## config.mk

```make
export PLATFORM = ihp-sg13g2
export DESIGN_NAME = vga_timing_gen_flat
export DESIGN_NICKNAME = d
export VERILOG_FILES = /design/src/rtl/vga_timing_pkg.sv /design/src/rtl/vga_timing_gen_if.sv /design/src/rtl/vga_axis_counter.sv /design/src/rtl/vga_timing_gen.sv /design/src/flat_wrapper.sv
export SDC_FILE = /design/constraint.sdc
export NUM_CORES = 1
export LEC_CHECK = 0
export BUFFER_PORTS_ARGS = -buffer_cell sg13g2_buf_4
export CAP_MARGIN = 10
export CELL_PAD_IN_SITES_DETAIL_PLACEMENT = 2
export CELL_PAD_IN_SITES_GLOBAL_PLACEMENT = 2
export CORE_UTILIZATION = 39
export CTS_CLUSTER_SIZE = 7
export DETAILED_ROUTE_END_ITERATION = 12
export PLACE_DENSITY = 0.79
export SYNTH_ARGS = -nofsm -noshare
export SYNTH_HDL_FRONTEND = slang
export SYNTH_SLANG_ARGS = --single-unit
export TNS_END_PERCENT = 1
```

## constraint.sdc

```tcl
create_clock -name px_clk -period 1.4 [get_ports px_clk]
set_input_delay 0.07 -clock px_clk [delete_from_list [all_inputs] [get_ports px_clk]]
set_output_delay 0.07 -clock px_clk [all_outputs]
set_load 0.02 [all_outputs]
```

## src/rtl/vga_timing_pkg.sv

```systemverilog
// ---------------------------------------------------------------------------
// vga_timing_pkg
//
// Shared timing constants and helper functions for the VGA raster generator.
//   - DEF_* : default 640x480@72Hz mode (front porch, sync, back porch, active)
//   - axis_blank / axis_total : derive blanking length and line/frame totals
//   - fits_width : true when a total fits a counter of the given width
// ---------------------------------------------------------------------------
package vga_timing_pkg;

    // Horizontal timing, in pixels
    localparam int unsigned DEF_H_ACTIVE = 640;
    localparam int unsigned DEF_H_FP     = 24;
    localparam int unsigned DEF_H_SYNC   = 40;
    localparam int unsigned DEF_H_BP     = 128;

    // Vertical timing, in lines
    localparam int unsigned DEF_V_ACTIVE = 480;
    localparam int unsigned DEF_V_FP     = 9;
    localparam int unsigned DEF_V_SYNC   = 3;
    localparam int unsigned DEF_V_BP     = 28;

    localparam int unsigned DEF_COORD_W  = 10;
    localparam int unsigned DEF_FRAME_W  = 8;

    // Blanking length of one axis: everything ahead of the visible region.
    function automatic int unsigned axis_blank(input int unsigned fp,
                                               input int unsigned sync,
                                               input int unsigned bp);
        return fp + sync + bp;
    endfunction

    // Full period of one axis.
    function automatic int unsigned axis_total(input int unsigned active,
                                               input int unsigned fp,
                                               input int unsigned sync,
                                               input int unsigned bp);
        return axis_blank(fp, sync, bp) + active;
    endfunction

    // A counter of 'width' bits can address 0..total-1 when total <= 2^width.
    function automatic bit fits_width(input int unsigned total,
                                      input int unsigned width);
        return 64'(total) <= (64'd1 << width);
    endfunction

endpackage

```

## src/rtl/vga_timing_gen_if.sv

```systemverilog
// ---------------------------------------------------------------------------
// vga_timing_gen_if
//
// Bundle between the raster timing generator and the pixel-generation logic.
//   px_en       : pixel advance enable (consumer -> generator)
//   resync      : restart raster at (0,0) (consumer -> generator)
//   hsync/vsync : sync pulses, polarity set by the generator parameters
//   activevideo : visible-area flag
//   x_px/y_px   : visible column/row, 0 outside the visible area
//   line_start  : one-clock pulse at the start of each line
//   frame_start : one-clock pulse at the start of each frame
//   frame_cnt   : completed-frame count
// Modports: master = generator side, slave = pixel-logic side.
// ---------------------------------------------------------------------------
interface vga_timing_gen_if #(
    parameter int unsigned COORD_W = 10,
    parameter int unsigned FRAME_W = 8
);

    logic               px_en;
    logic               resync;
    logic               hsync;
    logic               vsync;
    logic               activevideo;
    logic [COORD_W-1:0] x_px;
    logic [COORD_W-1:0] y_px;
    logic               line_start;
    logic               frame_start;
    logic [FRAME_W-1:0] frame_cnt;

    modport master (
        input  px_en,
        input  resync,
        output hsync,
        output vsync,
        output activevideo,
        output x_px,
        output y_px,
        output line_start,
        output frame_start,
        output frame_cnt
    );

    modport slave (
        output px_en,
        output resync,
        input  hsync,
        input  vsync,
        input  activevideo,
        input  x_px,
        input  y_px,
        input  line_start,
        input  frame_start,
        input  frame_cnt
    );

endinterface

```

## src/rtl/vga_axis_counter.sv

```systemverilog
// ---------------------------------------------------------------------------
// vga_axis_counter
//
// One raster axis: a 0..TOTAL-1 wrap counter with sync and active decode.
// The axis order is front porch, sync, back porch, then the visible region.
//   clk, reset : clock and synchronous active-high reset
//   en         : advance one position
//   load0      : force the count to 0 (wins over en)
//   wrap       : en on the last position without load0 (a natural wrap)
//   is_zero    : count is 0
//   sync       : FP <= count < FP+SYNC (raw, active high)
//   active     : count >= BLANK
//   pos        : count - BLANK inside the visible region, else 0
// ---------------------------------------------------------------------------
module vga_axis_counter #(
    parameter int unsigned TOTAL = 832,
    parameter int unsigned FP    = 24,
    parameter int unsigned SYNC  = 40,
    parameter int unsigned BLANK = 192,
    parameter int unsigned W     = 10
) (
    input  logic         clk,
    input  logic         reset,
    input  logic         en,
    input  logic         load0,
    output logic         wrap,
    output logic         is_zero,
    output logic         sync,
    output logic         active,
    output logic [W-1:0] pos
);

    localparam logic [W-1:0] LAST    = W'(TOTAL - 1);
    localparam logic [W-1:0] SYNC_LO = W'(FP);
    localparam logic [W-1:0] SYNC_HI = W'(FP + SYNC);
    localparam logic [W-1:0] BLANK_W = W'(BLANK);

    logic [W-1:0] cnt_q;
    logic [W-1:0] cnt_d;
    logic         at_last;

    assign at_last = (cnt_q == LAST);

    always_comb begin
        cnt_d = cnt_q;
        if (load0) begin
            cnt_d = '0;
        end else if (en) begin
            cnt_d = at_last ? '0 : cnt_q + 1'b1;
        end
    end

    always_ff @(posedge clk) begin
        if (reset) begin
            cnt_q <= '0;
        end else begin
            cnt_q <= cnt_d;
        end
    end

    assign wrap    = en & at_last & ~load0;
    assign is_zero = (cnt_q == '0);
    assign sync    = (cnt_q >= SYNC_LO) && (cnt_q < SYNC_HI);
    assign active  = (cnt_q >= BLANK_W);
    assign pos     = active ? (cnt_q - BLANK_W) : '0;

endmodule

```

## src/rtl/vga_timing_gen.sv

```systemverilog
// ---------------------------------------------------------------------------
// vga_timing_gen
//
// Parametrised VGA raster timing generator (default 640x480@72Hz).
// Two chained axis counters track the raster position (hc, vc); a single
// output register stage loads the decode of the current position on every
// px_en cycle, so all outputs lag the counters by one enabled pixel.
//   px_clk : sole clock
//   reset  : synchronous, active high; takes priority over resync
//   vga    : master side of vga_timing_gen_if (px_en/resync in, timing out)
// ---------------------------------------------------------------------------
module vga_timing_gen
    import vga_timing_pkg::*;
#(
    parameter int unsigned H_ACTIVE  = DEF_H_ACTIVE,
    parameter int unsigned H_FP      = DEF_H_FP,
    parameter int unsigned H_SYNC    = DEF_H_SYNC,
    parameter int unsigned H_BP      = DEF_H_BP,
    parameter int unsigned V_ACTIVE  = DEF_V_ACTIVE,
    parameter int unsigned V_FP      = DEF_V_FP,
    parameter int unsigned V_SYNC    = DEF_V_SYNC,
    parameter int unsigned V_BP      = DEF_V_BP,
    parameter bit          HSYNC_POL = 1'b0,
    parameter bit          VSYNC_POL = 1'b0,
    parameter int unsigned COORD_W   = DEF_COORD_W,
    parameter int unsigned FRAME_W   = DEF_FRAME_W
) (
    input logic              px_clk,
    input logic              reset,
    vga_timing_gen_if.master vga
);

    localparam int unsigned H_BLANK = axis_blank(H_FP, H_SYNC, H_BP);
    localparam int unsigned V_BLANK = axis_blank(V_FP, V_SYNC, V_BP);
    localparam int unsigned H_TOTAL = axis_total(H_ACTIVE, H_FP, H_SYNC, H_BP);
    localparam int unsigned V_TOTAL = axis_total(V_ACTIVE, V_FP, V_SYNC, V_BP);

    if (!fits_width(H_TOTAL, COORD_W)) begin : g_h_width_check
        $error("vga_timing_gen: H_TOTAL %0d does not fit COORD_W %0d", H_TOTAL, COORD_W);
    end
    if (!fits_width(V_TOTAL, COORD_W)) begin : g_v_width_check
        $error("vga_timing_gen: V_TOTAL %0d does not fit COORD_W %0d", V_TOTAL, COORD_W);
    end

    logic px_en;
    logic resync;
    logic load0;

    assign px_en  = vga.px_en;
    assign resync = vga.resync;
    // resync only counts on an enabled pixel
    assign load0  = px_en & resync;

    // ---------------------------------------------------------------------
    // Raster counters
    // ---------------------------------------------------------------------
    logic               h_wrap;
    logic               h_zero;
    logic               h_sync;
    logic               h_active;
    logic [COORD_W-1:0] h_pos;
    logic               v_wrap;
    logic               v_zero;
    logic               v_sync;
    logic               v_active;
    logic [COORD_W-1:0] v_pos;

    vga_axis_counter #(
        .TOTAL (H_TOTAL),
        .FP    (H_FP),
        .SYNC  (H_SYNC),
        .BLANK (H_BLANK),
        .W     (COORD_W)
    ) u_h_counter (
        .clk     (px_clk),
        .reset   (reset),
        .en      (px_en),
        .load0   (load0),
        .wrap    (h_wrap),
        .is_zero (h_zero),
        .sync    (h_sync),
        .active  (h_active),
        .pos     (h_pos)
    );

    // Vertical advances once per natural horizontal wrap; v_wrap is then
    // the natural wrap of the whole raster from the last pixel to (0,0).
    vga_axis_counter #(
        .TOTAL (V_TOTAL),
        .FP    (V_FP),
        .SYNC  (V_SYNC),
        .BLANK (V_BLANK),
        .W     (COORD_W)
    ) u_v_counter (
        .clk     (px_clk),
        .reset   (reset),
        .en      (h_wrap),
        .load0   (load0),
        .wrap    (v_wrap),
        .is_zero (v_zero),
        .sync    (v_sync),
        .active  (v_active),
        .pos     (v_pos)
    );

    // ---------------------------------------------------------------------
    // Output register stage
    // ---------------------------------------------------------------------
    logic               hsync_q,       hsync_d;
    logic               vsync_q,       vsync_d;
    logic               activevideo_q, activevideo_d;
    logic [COORD_W-1:0] x_px_q,        x_px_d;
    logic [COORD_W-1:0] y_px_q,        y_px_d;
    logic               line_start_q,  line_start_d;
    logic               frame_start_q, frame_start_d;
    logic [FRAME_W-1:0] frame_cnt_q,   frame_cnt_d;
    // Set when the counters reached (0,0) by a natural wrap rather than by
    // reset or resync; only such a frame start bumps frame_cnt.
    logic               nat_wrap_q,    nat_wrap_d;
    logic               in_active;

    assign in_active = h_active & v_active;

    always_comb begin
        hsync_d       = hsync_q;
        vsync_d       = vsync_q;
        activevideo_d = activevideo_q;
        x_px_d        = x_px_q;
        y_px_d        = y_px_q;
        line_start_d  = 1'b0;
        frame_start_d = 1'b0;
        frame_cnt_d   = frame_cnt_q;
        nat_wrap_d    = nat_wrap_q;
        if (px_en) begin
            hsync_d       = h_sync ? HSYNC_POL : ~HSYNC_POL;
            vsync_d       = v_sync ? VSYNC_POL : ~VSYNC_POL;
            activevideo_d = in_active;
            x_px_d        = in_active ? h_pos : '0;
            y_px_d        = in_active ? v_pos : '0;
            line_start_d  = h_zero;
            frame_start_d = h_zero & v_zero;
            if (h_zero && v_zero && nat_wrap_q) begin
                frame_cnt_d = frame_cnt_q + 1'b1;
            end
            nat_wrap_d    = v_wrap;
        end
    end

    always_ff @(posedge px_clk) begin
        if (reset) begin
            hsync_q       <= ~HSYNC_POL;
            vsync_q       <= ~VSYNC_POL;
            activevideo_q <= 1'b0;
            x_px_q        <= '0;
            y_px_q        <= '0;
            line_start_q  <= 1'b0;
            frame_start_q <= 1'b0;
            frame_cnt_q   <= '0;
            nat_wrap_q    <= 1'b0;
        end else begin
            hsync_q       <= hsync_d;
            vsync_q       <= vsync_d;
            activevideo_q <= activevideo_d;
            x_px_q        <= x_px_d;
            y_px_q        <= y_px_d;
            line_start_q  <= line_start_d;
            frame_start_q <= frame_start_d;
            frame_cnt_q   <= frame_cnt_d;
            nat_wrap_q    <= nat_wrap_d;
        end
    end

    assign vga.hsync       = hsync_q;
    assign vga.vsync       = vsync_q;
    assign vga.activevideo = activevideo_q;
    assign vga.x_px        = x_px_q;
    assign vga.y_px        = y_px_q;
    assign vga.line_start  = line_start_q;
    assign vga.frame_start = frame_start_q;
    assign vga.frame_cnt   = frame_cnt_q;

endmodule

```

## src/flat_wrapper.sv

```systemverilog
// flat-port wrapper written by rule: the top's interface ports become plain ports
module vga_timing_gen_flat import vga_timing_pkg::*;
#(
    parameter int unsigned H_ACTIVE  = DEF_H_ACTIVE,
    parameter int unsigned H_FP      = DEF_H_FP,
    parameter int unsigned H_SYNC    = DEF_H_SYNC,
    parameter int unsigned H_BP      = DEF_H_BP,
    parameter int unsigned V_ACTIVE  = DEF_V_ACTIVE,
    parameter int unsigned V_FP      = DEF_V_FP,
    parameter int unsigned V_SYNC    = DEF_V_SYNC,
    parameter int unsigned V_BP      = DEF_V_BP,
    parameter bit          HSYNC_POL = 1'b0,
    parameter bit          VSYNC_POL = 1'b0,
    parameter int unsigned COORD_W   = DEF_COORD_W,
    parameter int unsigned FRAME_W   = DEF_FRAME_W
)
  (px_clk, reset, vga_px_en, vga_resync, vga_hsync, vga_vsync, vga_activevideo, vga_x_px, vga_y_px, vga_line_start, vga_frame_start, vga_frame_cnt);
  vga_timing_gen_if #(.COORD_W(COORD_W), .FRAME_W(FRAME_W)) vga_i ();
  input logic px_clk;
  input logic reset;
  input wire logic [$bits(vga_i.px_en)-1:0] vga_px_en;
  input wire logic [$bits(vga_i.resync)-1:0] vga_resync;
  output wire logic [$bits(vga_i.hsync)-1:0] vga_hsync;
  output wire logic [$bits(vga_i.vsync)-1:0] vga_vsync;
  output wire logic [$bits(vga_i.activevideo)-1:0] vga_activevideo;
  output wire logic [$bits(vga_i.x_px)-1:0] vga_x_px;
  output wire logic [$bits(vga_i.y_px)-1:0] vga_y_px;
  output wire logic [$bits(vga_i.line_start)-1:0] vga_line_start;
  output wire logic [$bits(vga_i.frame_start)-1:0] vga_frame_start;
  output wire logic [$bits(vga_i.frame_cnt)-1:0] vga_frame_cnt;
  assign vga_i.px_en = vga_px_en;
  assign vga_i.resync = vga_resync;
  assign vga_hsync = vga_i.hsync;
  assign vga_vsync = vga_i.vsync;
  assign vga_activevideo = vga_i.activevideo;
  assign vga_x_px = vga_i.x_px;
  assign vga_y_px = vga_i.y_px;
  assign vga_line_start = vga_i.line_start;
  assign vga_frame_start = vga_i.frame_start;
  assign vga_frame_cnt = vga_i.frame_cnt;
  vga_timing_gen #(.H_ACTIVE(H_ACTIVE), .H_FP(H_FP), .H_SYNC(H_SYNC), .H_BP(H_BP), .V_ACTIVE(V_ACTIVE), .V_FP(V_FP), .V_SYNC(V_SYNC), .V_BP(V_BP), .HSYNC_POL(HSYNC_POL), .VSYNC_POL(VSYNC_POL), .COORD_W(COORD_W), .FRAME_W(FRAME_W)) u_core (.px_clk(px_clk), .reset(reset), .vga(vga_i));
endmodule
```

Word-level counts from Yosys, hierarchy flattened:

Cells that the tools add are included.
Widths: inputs -> output; s select.

* bits in registers: 54
* input bits: 4
* output and inout bits: 33
* word-level logic and storage cells: 50

* add/subtract/negate cells: 5
* order comparisons: 6
* equality and inequality tests: 2
* muxes and demuxes: 8
* bitwise logic cells: 9
* reduce and logical (&&, ||, !) cells: 9

Operators by type and width (number)
* $mux 10: 6
* $add 10x1->10 const B: 2
* $eq 10x10->1 const B: 2
* $logic_not 10->1: 2
* $ge 10x4->1 const B: 1
* $ge 10x5->1 const B: 1
* $ge 10x6->1 const B: 1
* $ge 10x8->1 const B: 1
* $lt 10x4->1 const B: 1
* $lt 10x7->1 const B: 1
* $sub 10x6->10 const B: 1
* $sub 10x8->10 const B: 1
* $add 8x1->8 const B: 1
* $and 1x1->1: 7
* $logic_and 1x1->1: 4
* $reduce_or 2->1: 2
* $mux 1: 2
* $not 1->1: 2
* $reduce_and 2->1: 1

Longest topological paths before layout:

Gate-level depths: netlist of run 1.

* depth after elaboration: 5
* mapped depth: 8
* mapped depth without buffers: 5

Hierarchy:

From an unflattened synthesis of run 1, not the netlist that was laid out.

* cells, all modules: 297
* area total of the unflattened synthesis: 5032.4 um^2

Modules (own cells, without submodules)
* vga_timing_gen: times used 1, cells each 137, area each 2639.2 um^2, sequential area each 1665.6 um^2
* vga_axis_counter (u_core.u_v_counter): times used 1, cells each 82, area each 1228.3 um^2, sequential area each 489.9 um^2
* vga_axis_counter (u_core.u_h_counter): times used 1, cells each 78, area each 1164.8 um^2, sequential area each 489.9 um^2

Worst setup path after synthesis of run 1:

Ideal clock, no wire load.

* kind: register to register
* start point: reg u_core.u_h_counter.cnt_q[0]
* end point: reg u_core.frame_cnt_q[7] (netlist: u_core.vga.frame_cnt[7])
* setup time: 0.118 ns
* arrival: 1.050 ns
* required time: 1.282 ns
* slack: 0.232 ns
* stages on the path, launching flop included: 7
* path buffers: 1
* period minus slack after synthesis: 1.168 ns
* cells stage by stage: dfrbpq_1 -> nor4_2 -> nand3b_1 -> buf_4 -> nor4_2 -> nand4_1 -> mux2_1

* longest elaborated chain between the ends: 4

RTL lines
* from (decl): RTL line vga_axis_counter.sv:38 `logic [W-1:0] cnt_q;`
* from (signal assigned): RTL line vga_axis_counter.sv:57 `cnt_q <= cnt_d;`
* $logic_not 10->1: RTL line vga_axis_counter.sv:62 `assign is_zero = (cnt_q == '0);`
* $logic_and 1x1->1 (2 in series): RTL line vga_timing_gen.sv:142 `if (h_zero && v_zero && nat_wrap_q) begin`
* $reduce_and 2->1 (no line)
* to (signal assigned): RTL line vga_timing_gen.sv:168 `frame_cnt_q <= frame_cnt_d;`
* to (decl): RTL line vga_timing_gen.sv:116 `logic [FRAME_W-1:0] frame_cnt_q, frame_cnt_d;`

No other way between the ends.
A chain may end at the register's enable or synchronous reset.

Worst setup path after layout of run 1:

* start point: reg u_core.u_v_counter.cnt_q[3]
* end point: reg u_core.frame_cnt_q[7] (netlist: u_core.vga.frame_cnt[7])

* longest elaborated chain between the ends: 4

RTL lines (RTL line)
* from (decl): vga_axis_counter.sv:38
* from (signal assigned): vga_axis_counter.sv:57
* $logic_not 10->1: vga_axis_counter.sv:62
* $logic_and 1x1->1 (2 in series): vga_timing_gen.sv:142
* $reduce_and 2->1 (no line)

No other way between the ends.

==> flow_metrics.py, run 1 <==
metrics = {
    "outcome": {
        "outcome": "completed",
    },
    "timing": {
        "finalCritPeriodShare_pct": 92.13,
        "slew_headroom_pct": 88.50,
        "setup_viol": 0,
        "max_freq_mhz": 775.3,
        "setup_tns_ns": 0,
        "grt_setup_unrepaired": "false",
        "fin_crit_ns": 1.290,
        "maxSlewViolCount": 0,
        "worst_pin_slew_ns": 0.2882,
        "report.final.hold_viol_count": 0,
        "fin_skew_ns": 0.008290,
        "drv_fanout": 0,
    },
    "detailed_routing": {
        "drtAntennaViolNets": 0,
        "wl_metal3_um": 4103,
        "wl_metal2_um": 5718,
        "wl_metal4_um": 49,
        "num_vias": 2202,
        "routed_wl_um": 9871,
        "drt_pass1_iterations": 4,
        "vias_per_cell": 5.547,
        "wl_per_cell_um": 24.86,
        "drt_iter0_drc": 84,
        "route.detailed.drc": 0,
    },
    "floorplanning": {
        "core_area_um2": 12210,
        "ioPinCount": 37,
        "initial_core_util_pct": 40.04,
        "fp.dieH_um": 147.0,
        "n_tap_cell": 0,
        "dieArea_um2": 21590,
        "rows": 29,
        "die_w_um": 147.0,
    },
    "final_layout": {
        "final_cell_mix": "dfrbpq_1, tiehi, nor2_1",
        "area_growth_syn_to_layout_pct": 23.61,
        "drive_above_1_share_pct": 15.11,
        "final_area_um2": 6042,
        "fillers": 792,
        "fin_nets": 401,
        "num_antenna_cells": 0,
    },
    "place": {
        "place.gp.congestion": 0.4576,
        "port_buffers": 36,
        "dpl_cell_area_um2": 5866,
        "place.detailed.hpwl_um": 7720,
    },
    "cts": {
        "clockBufferDepth": 2,
        "cts-buffers-inserted": 9,
        "cts_max_level": 3,
        "clk_latency_ns": 0.24,
        "clkTransAtPathRegs_ns": 0.05,
        "cts_tree": "done",
        "cts.sinks": 54,
        "ctsRootBufferMaster": "buf_4",
    },
    "synthesis": {
        "synthCells": 282,
        "synth_warnings": 1,
        "yosysTopAreaCell": "dfrbpq_1",
        "synth_area_leaders": "dfrbpq_1, nor2_1, a22oi_1, xor2_1, xnor2_1",
        "synth_top_area_share_pct": 54.13,
        "syn_area_um2": 4888,
        "ys_seq_elements": 54,
        "avgSynthCellArea_um2": 17.33,
        "yosysSeqAreaShare_pct": 54.13,
        "ys_types": 31,
    },
    "critical_path": {
        "worstPathCellList": "nor2_2, nand4_1, nor4_2, nand4_1, mux2_1",
        "crit_arrival_ns": 1.41,
        "crit_start": "u_core.u_v_counter.cnt_q[3]",
        "worstPathRequired_ns": 1.52,
        "critPathBufInv": 0,
        "slowest_delay_ns": 0.24,
        "ff2ff_setup_slack_ns": 0.11,
        "path_common_cell": "nand4_1",
        "cp-endpoint": "u_core.vga.frame_cnt[7]",
        "path_class": "flop to flop",
        "path_depth": 5,
        "critPathSlowestCell": "dfrbpq_1",
        "crit_path_end_kind": "flop",
        "critPathTopFamily": "simple AND/OR/NAND/NOR gates",
        "start_kind": "flop",
        "reg2reg_to": "u_core.vga.frame_cnt[7]",
        "ff2ff_path_depth": 5,
        "reg2reg_from": "u_core.u_v_counter.cnt_q[3]",
        "path_max_fanout": 7,
    },
    "power_and_ir_drop": {
        "pwr_density_cell_nw_per_um2": 457.2,
        "p_leak_nw": 400.5,
        "peakVddDrop_uv": 4216,
    },
    "global_route": {
        "grtUsageTotal_pct": 6.698,
        "grt_max_degree": 9,
        "grt_pass1_vias": 2439,
        "grt_pass1_wl_um": 16340,
        "antenna_found_initial": 0,
        "overflow": 0,
    },
    "hold_path": {
        "hp-class": "input pin to flop",
    },
    "run": {
        "drv_cap": 0,
    },
}
[worst register-to-register path: stages, from the launching register on]
cell	delay (ns)
dfrbpq_1	0.24
nor2_2	0.18
nand4_1	0.18
nor4_2	0.22
nand4_1	0.19
mux2_1	0.16
[cells by family after synthesis]
family	synth area share [%]
and+or+nand+nor	24.06
DFF	54.13
xor gates and xnor gates	7.722
muxes	1.485
other	0.1485
buffers and inverters	3.972
AOI/OAI and AO/OA	8.486
[area by class of cell]
cell class | count | area [µm²] | area share (%)
repair buffers | 67 | 767.5 | 12.70
clock buffers | 9 | 130.6 | 2.162
inverters | 9 | 50.80 | 0.8408
clock inverters | 2 | 10.89 | 0.1802
flip-flops and latches | 54 | 2645 | 43.78
tie cells | 54 | 391.9 | 6.486
multi-input cells | 202 | 2045 | 33.84
[synth_stat cells]
| cell type | n |
|---|---|
| dfrbpq_1 | 54 |
| nor2_1 | 52 |
| a22oi_1 | 20 |
| nand2_1 | 15 |
| xor2_1 | 14 |
| a21oi_1 | 13 |
| nand3_1 | 13 |
| xnor2_1 | 12 |
| buf_1 | 10 |
| nand4_1 | 9 |
| nor2b_1 | 9 |
| inv_1 | 8 |
| nor4_1 | 7 |
| o21ai_1 | 6 |
| and2_1 | 4 |
| mux2_1 | 4 |
| nor3_1 | 4 |
| buf_2 | 3 |
| buf_4 | 3 |
| nand2b_1 | 3 |
| nor4_2 | 3 |
| a21o_1 | 2 |
| and3_1 | 2 |
| nand3b_1 | 2 |
| nor2_2 | 2 |
| nor3_2 | 2 |
| or2_1 | 2 |
| and4_1 | 1 |
| inv_2 | 1 |
| or3_1 | 1 |
| tiehi | 1 |
[routing by layer]
layer | track usage [%] | vias up | share of wire, %
Metal5 | 0 | - | 0
Metal4 | 0 | 0 | 0.50
Metal3 | 9.573 | 8 | 42
Metal2 | 18.30 | 1005 | 58
Metal1 | - | 1189 | -
[registers in the layout (all words and copies together), names as in the netlist]
signal                    count
u_core.vga.frame_cnt          8
u_core.vga.y_px              10
u_core.vga.activevideo        1
u_core.vga.vsync              1
u_core.nat_wrap_q             1
u_core.vga.line_start         1
u_core.u_v_counter.cnt_q     10
u_core.u_h_counter.cnt_q     10
u_core.vga.x_px              10
u_core.vga.frame_start        1
u_core.vga.hsync              1
[where the power goes]
part / internal [mW] / switching [mW]
registers: 2.08 / 0.00511
logic: 0.0266 / 0.0649
clock network: 0.242 / 0.345
[worst min path at each step]
stage,startpoint,endpoint,slack [ns],cells after the start
3_3_place_gp,reset,u_core.vga.x_px[7],0.25,2
4_1_cts,vga_px_en,u_core.vga.x_px[9],0.07,3
3_5_place_dp,reset,u_core.vga.x_px[8],0.25,2
2_1_floorplan,u_core.vga.frame_start,vga_frame_start,0.26,0
6_report,vga_px_en,u_core.vga.x_px[9],0.07,3
5_1_grt,vga_px_en,u_core.vga.x_px[9],0.06,3
[per-stage QoR]
step | utilization (%) | instances | worst slack (ns) | hold WS, ns | total power, mW
detailed placement | 48.05 | 383 | 0.07886 | 0.2541 | 2.203
global route | 49.49 | 397 | 0.0005808 | 0.05751 | 2.848
finish | 49.49 | 397 | 0.1101 | 0.06660 | 2.763
floorplan | - | 335 | 0.2321 | 0.2618 | 2.172
CTS | 49.35 | 395 | 0.05069 | 0.06674 | 2.782
global placement | 48.05 | 383 | 0.1319 | 0.2502 | 2.200
[timing repair]
action	CTS	global route
setup buffers	0	2
endpoints found under the hold margin	2	0
hold buffers	1	0
resized for setup	0	1
setup endpoints to repair	0	4
No activity file was read; power rests on OpenSTA's default activity.
==> run 2: changes to the inputs <==
--- a/config.mk
+++ b/config.mk
@@ -9,10 +9,10 @@
 export CAP_MARGIN = 10
 export CELL_PAD_IN_SITES_DETAIL_PLACEMENT = 2
 export CELL_PAD_IN_SITES_GLOBAL_PLACEMENT = 2
-export CORE_UTILIZATION = 39
+export CORE_UTILIZATION = 42
 export CTS_CLUSTER_SIZE = 7
 export DETAILED_ROUTE_END_ITERATION = 12
-export PLACE_DENSITY = 0.79
+export PLACE_DENSITY = 0.85
 export SYNTH_ARGS = -nofsm -noshare
 export SYNTH_HDL_FRONTEND = slang
 export SYNTH_SLANG_ARGS = --single-unit
==> constraint.sdc (replaced) <==
create_clock -name px_clk -period 1.65 [get_ports px_clk]
set_input_delay 0.0825 -clock px_clk [delete_from_list [all_inputs] [get_ports px_clk]]
set_output_delay 0.0825 -clock px_clk [all_outputs]
set_load 0.02 [all_outputs]
==> run 2 against run 1 <==
Effect of this change: first-iteration DRC count increased by 26%; critical endpoint is now u_core.vga.x_px[7]; highest routed layer unchanged; total power decreased by 15%; global-route usage increased by 0.56 points; critical path type unchanged; sequential power decreased by 15%; largest cell class unchanged.
==> flow_metrics.py, run 2 (synthesis results as in run 1) <==
metrics = {
    "final_layout": {
        "fillers": 730,
        "area_growth_syn_to_layout_pct": 22.42,
        "finalCoreUtilization_pct": 52.58,
        "fin_nets": 395,
        "drive_above_1_share_pct": 13.55,
        "num_antenna_cells": 0,
        "final_cell_mix": "dfrbpq_1, tiehi, nor2_1",
    },
    "timing": {
        "fin_crit_ns": 1.356,
        "setup_viol": 0,
        "setup_tns_ns": 0,
        "worst_slack_ns": 0.2936,
        "worst_pin_slew_ns": 0.3097,
        "max_freq_mhz": 737.2,
        "fin_skew_ns": 0.006377,
        "drv_fanout": 0,
        "grt_setup_unrepaired": "false",
        "finalCritPeriodShare_pct": 82.21,
        "slew_headroom_pct": 87.65,
        "report.final.hold_viol_count": 0,
        "maxSlewViolCount": 0,
    },
    "floorplanning": {
        "initial_core_util_pct": 42.95,
        "core_area_um2": 11380,
        "dieArea_um2": 20410,
        "fp.dieH_um": 142.9,
        "rows": 28,
        "n_tap_cell": 0,
        "ioPinCount": 37,
        "die_w_um": 142.9,
    },
    "cts": {
        "post_cts_resized": 0,
        "cts.sinks": 54,
        "ctsRootBufferMaster": "buf_4",
        "clkTransAtPathRegs_ns": 0.05,
        "cts_setup_buffers": 0,
        "cts_max_level": 3,
        "cts-buffers-inserted": 9,
        "clk_latency_ns": 0.24,
        "cts_hold_buf": 0,
        "cts_tree": "done",
        "clockBufferDepth": 2,
    },
    "power_and_ir_drop": {
        "p_seq_share_pct": 75.3,
        "intPower_mw": 1.992,
        "swShare_pct": 15.11,
        "pwr_density_cell_nw_per_um2": 392.2,
        "p_leak_nw": 353.4,
        "clkPwrFrac_pct": 21.4,
        "p_sw_mw": 0.3546,
        "peakVddDrop_uv": 3384,
        "p_comb_share_pct": 3.3,
    },
    "place": {
        "port_buffers": 36,
        "place.gp.congestion": 0.4657,
        "pre_cts_slack_ns": 0.3160,
        "place.detailed.hpwl_um": 7864,
    },
    "hold_path": {
        "hp-class": "input pin to flop",
    },
    "critical_path": {
        "crit_path_end_kind": "flop",
        "worstPathRequired_ns": 1.77,
        "slowest_delay_ns": 0.29,
        "critPathSlowestCell": "dfrbpq_1",
        "path_common_cell": "buf_1",
        "worstPathCellList": "a21o_1, o21ai_1, nor2b_1, buf_1, buf_1, a22oi_1, nor2_1",
        "critPathTopFamily": "buffers and inverters",
        "critPathBufInv": 2,
        "crit_arrival_ns": 1.47,
        "start_kind": "flop",
        "path_class": "flop to flop",
        "path_max_fanout": 8,
    },
    "detailed_routing": {
        "vias_per_cell": 5.519,
        "top_layer_used": "Metal4",
        "routed_wl_um": 10010,
        "drt_pass1_iterations": 4,
        "wl_per_cell_um": 25.61,
        "drt_iter0_drc": 106,
        "drtAntennaViolNets": 0,
        "wl_metal2_um": 6081,
        "num_vias": 2158,
        "route.detailed.drc": 0,
        "wl_metal3_um": 3831,
        "wl_metal4_um": 100,
    },
    "global_route": {
        "overflow": 0,
        "grt_max_degree": 9,
        "grt_pass1_wl_um": 16440,
        "antenna_found_initial": 0,
        "grt_pass1_vias": 2413,
        "grtUsageTotal_pct": 7.253,
    },
    "outcome": {
        "outcome": "completed",
    },
    "run": {
        "drv_cap": 0,
    },
}
[run 2: cell types whose count changed in the layout (fill, tap and decap cells not counted), sizes merged]
cell and delta:
buf -6
[run 2: final cells by class]
class                      instances  area [µm²]  share of cell area (%)
sequential                        54        2645                   44.21
inverter                           9       50.80                  0.8490
clock buffer                       9       130.6                   2.183
multi-input combinational        202        2041                   34.11
clock inverter                     2       10.89                  0.1819
timing repair buffer              61       713.1                   11.92
tie                               54       391.9                   6.549
[run 2: worst paths after layout]
path	to	cells past startpoint	slack, ns	from
max	u_core.vga.x_px[7]	7	0.29	u_core.u_h_counter.cnt_q[8]
min	u_core.vga.x_px[9]	3	0.07	vga_px_en
max reg2reg	u_core.vga.x_px[7]	7	0.29	u_core.u_h_counter.cnt_q[8]
min reg2reg	u_core.vga.x_px[9]	2	0.31	u_core.vga.x_px[9]
[run 2: worst register-to-register path, stage delays in order (launching register included)]
cell and delay, ns:
dfrbpq_1 0.29, a21o_1 0.14, o21ai_1 0.08, nor2b_1 0.14, buf_1 0.21, buf_1 0.19, a22oi_1 0.09, nor2_1 0.08
[run 2: through the flow]
step           area, µm²  std cells  hold WS, ns  power, mW
6_report            5984        391      0.07430      2.347
5_1_grt             5984        391      0.05792      2.429
4_1_cts             5968        390     0.004301      2.361
3_5_place_dp        5826        379       0.2631      1.868
3_3_place_gp        5826        379       0.2637      1.866
2_1_floorplan       5273        335       0.2743      1.843
[run 2: layer usage]
| layer | GRT usage, % | up-vias |
|---|---|---|
| Metal1 | - | 1174 |
| Metal2 | 19.84 | 969 |
| Metal3 | 10.16 | 15 |
| Metal4 | 0.1596 | 0 |
| Metal5 | 0 | - |
[run 2: power by group through the flow]
stage          Clock, mW  Sequential (mW)  Combinational (mW)
2_1_floorplan          0             1.80              0.0461
3_3_place_gp           0             1.79              0.0715
3_5_place_dp           0             1.80              0.0730
4_1_cts            0.520             1.77              0.0737
5_1_grt            0.576             1.76              0.0893
6_report           0.501             1.77              0.0774
==> run 3: changes to the inputs <==
--- a/config.mk
+++ b/config.mk
@@ -5,14 +5,15 @@
 export SDC_FILE = /design/constraint.sdc
 export NUM_CORES = 1
 export LEC_CHECK = 0
+export ABC_AREA = 1
 export BUFFER_PORTS_ARGS = -buffer_cell sg13g2_buf_4
 export CAP_MARGIN = 10
 export CELL_PAD_IN_SITES_DETAIL_PLACEMENT = 2
 export CELL_PAD_IN_SITES_GLOBAL_PLACEMENT = 2
-export CORE_UTILIZATION = 42
+export CORE_UTILIZATION = 38
 export CTS_CLUSTER_SIZE = 7
 export DETAILED_ROUTE_END_ITERATION = 12
-export PLACE_DENSITY = 0.85
+export PLACE_DENSITY = 0.8
 export SYNTH_ARGS = -nofsm -noshare
 export SYNTH_HDL_FRONTEND = slang
 export SYNTH_SLANG_ARGS = --single-unit
==> constraint.sdc (replaced) <==
create_clock -name px_clk -period 1.35 [get_ports px_clk]
set_input_delay 0.0675 -clock px_clk [delete_from_list [all_inputs] [get_ports px_clk]]
set_output_delay 0.0675 -clock px_clk [all_outputs]
set_load 0.02 [all_outputs]
==> run 3 against run 2 <==
Effect of this change: register-to-register slack got worse by 0.15 ns; cell count is 9.7% higher; critical path type unchanged; via count rose by 6.5%; clock-buffer cell count did not move; sequential power increased by 22%; non-clock buffer count shrank 9; flip-flop and latch count stayed put.
==> flow_metrics.py, run 3 <==
metrics = {
    "outcome": {
        "outcome": "completed",
    },
    "power_and_ir_drop": {
        "p_leak_nw": 413.1,
        "peakVddDrop_uv": 7647,
        "pwr_density_cell_nw_per_um2": 474.0,
    },
    "final_layout": {
        "area_growth_syn_to_layout_pct": 21.94,
        "layout.cells.non_filler": 429,
        "seqCellArea_um2": 2645,
        "fin_nets": 433,
        "multiInputGateArea_um2": 2012,
        "fillers": 839,
        "finalCoreUtilization_pct": 48.44,
        "drive_above_1_share_pct": 16.08,
        "final_cell_mix": "dfrbpq_1, tiehi, nand2_1",
        "num_antenna_cells": 0,
    },
    "synthesis": {
        "avgSynthCellArea_um2": 15.38,
        "ys_seq_elements": 54,
        "yosysSeqAreaShare_pct": 53.41,
        "yosysMostFrequentCell": "dfrbpq_1",
        "synth_warnings": 1,
        "synthCells": 322,
        "ys_types": 28,
        "synth_commonest_cells": "dfrbpq_1, nand2_1, nor2_1, inv_1, a21oi_1",
        "synth_top_area_share_pct": 53.41,
        "yosysTopAreaCell": "dfrbpq_1",
        "synth_area_leaders": "dfrbpq_1, nand2_1, nor2_1, a21oi_1, inv_1",
        "synth_flop_cell": "dfrbpq_1",
        "syn_area_um2": 4953,
    },
    "critical_path": {
        "worstPathCellList": "nor2_1, nand3_1, nor3_2, nand2_2, nor2b_1, nor2_1, nor2_1",
        "crit_arrival_ns": 1.32,
        "critPathSlowestCell": "dfrbpq_1",
        "worstPathRequired_ns": 1.47,
        "path_max_fanout": 5,
        "path_class": "flop to flop",
        "start_kind": "flop",
        "slowest_delay_ns": 0.24,
        "path_common_cell": "nor2_1",
        "ff2ff_setup_slack_ns": 0.15,
        "crit_path_end_kind": "flop",
    },
    "timing": {
        "setup_viol": 0,
        "grt_setup_unrepaired": "true",
        "fin_skew_ns": 0.004460,
        "report.final.hold_viol_count": 0,
        "drv_fanout": 0,
        "fin_crit_ns": 1.205,
        "max_freq_mhz": 830.1,
        "holdWs_ns": 0.05602,
        "worst_pin_slew_ns": 0.2531,
        "slew_headroom_pct": 89.91,
        "finalCritPeriodShare_pct": 89.23,
        "maxSlewViolCount": 0,
    },
    "cts": {
        "cts_tree": "done",
        "cts.sinks": 54,
        "ctsRootBufferMaster": "buf_4",
        "clkTransAtPathRegs_ns": 0.05,
        "clockBufferDepth": 2,
        "clk_latency_ns": 0.24,
        "cts_max_level": 3,
        "cts-buffers-inserted": 9,
    },
    "floorplanning": {
        "n_tap_cell": 0,
        "ioPinCount": 37,
        "fp.dieH_um": 149.2,
        "dieArea_um2": 22250,
        "die_w_um": 149.2,
        "core_area_um2": 12470,
        "rows": 29,
        "initial_core_util_pct": 39.72,
    },
    "global_route": {
        "grt_pass1_wl_um": 16950,
        "grtUsageTotal_pct": 6.764,
        "antenna_found_initial": 0,
        "grt_max_degree": 9,
        "grt_pass1_vias": 2636,
        "overflow": 0,
    },
    "detailed_routing": {
        "route.detailed.drc": 0,
        "drtAntennaViolNets": 0,
        "num_vias": 2299,
        "drt_iter0_drc": 89,
        "drt_pass1_iterations": 4,
        "vias_per_cell": 5.359,
        "routed_wl_um": 10280,
        "wl_per_cell_um": 23.96,
    },
    "run": {
        "drv_cap": 0,
    },
    "place": {
        "place.detailed.hpwl_um": 8192,
        "place.gp.congestion": 0.4603,
        "placed_cells": 417,
        "port_buffers": 36,
    },
    "hold_path": {
        "hp-class": "input pin to flop",
    },
}
## run 3: path summary, 6_finish.rpt
kind | cells past startpoint | to | startpoint
max reg2reg | 7 | u_core.vga.frame_cnt[1] | u_core.u_v_counter.cnt_q[7]
max | 7 | u_core.vga.frame_cnt[1] | u_core.u_v_counter.cnt_q[7]
min | 3 | u_core.u_h_counter.cnt_q[0] | vga_px_en
min reg2reg | 2 | u_core.vga.y_px[9] | u_core.vga.y_px[9]
## run 3: repair_timing
item | 4_1_cts | 5_1_grt
hold buffers | 1 | 0
setup buffers | 0 | 0
endpoints found under the hold margin | 5 | 0
setup endpoints to repair | 0 | 4
resized for setup | 0 | 2
## run 3: routing by layer
| layer | vias up | global-route usage, % | routed length [µm] |
|---|---|---|---|
| Metal4 | 0 | 0 | 112 |
| Metal3 | 14 | 10.60 | 4513 |
| Metal5 | - | 0 | 0 |
| Metal2 | 1028 | 17.18 | 5651 |
| Metal1 | 1257 | - | - |
## run 3: kinds of logic (layout without fill, tap and decap cells)
group,Yosys count,count (layout),synth area share [%]
compound gates,48,48,9.370
flops,54,54,53.41
simple gates,164,164,28.10
other cells,1,54,0.1465
xor+xnor,10,10,2.931
buf+inv,45,99,6.044
## run 3: final cells by class
class | count | share of cell area (%)
timing repair buffer | 52 | 10.75
sequential | 54 | 43.80
multi-input combinational | 222 | 33.31
clock buffer | 9 | 2.163
clock inverter | 2 | 0.1802
tie | 54 | 6.488
inverter | 36 | 3.304
## run 3: worst max-delay path: cells and delay by family (launching register included)
| kind | cells | cell delay, ns |
|---|---|---|
| flip-flops | 1 | 0.24 |
| AND/OR/NAND/NOR | 7 | 0.85 |
## run 3: where the power goes
part | internal, mW | switching [mW] | total [mW]
Sequential | 2.15 | 0.00461 | 2.16
Clock | 0.251 | 0.360 | 0.611
Combinational | 0.0245 | 0.0679 | 0.0925
## run 3: stage by stage
stage               TNS (ns)  setup slack [ns]  cell area [µm²]  power [mW]
floorplan                  0            0.3297             5338       2.250
global placement           0            0.1308             5871       2.280
detailed placement         0            0.1025             5871       2.282
CTS                        0           0.06613             6029       2.888
global route        -0.03745          -0.03745             6040       2.961
finish                     0            0.1454             6040       2.863
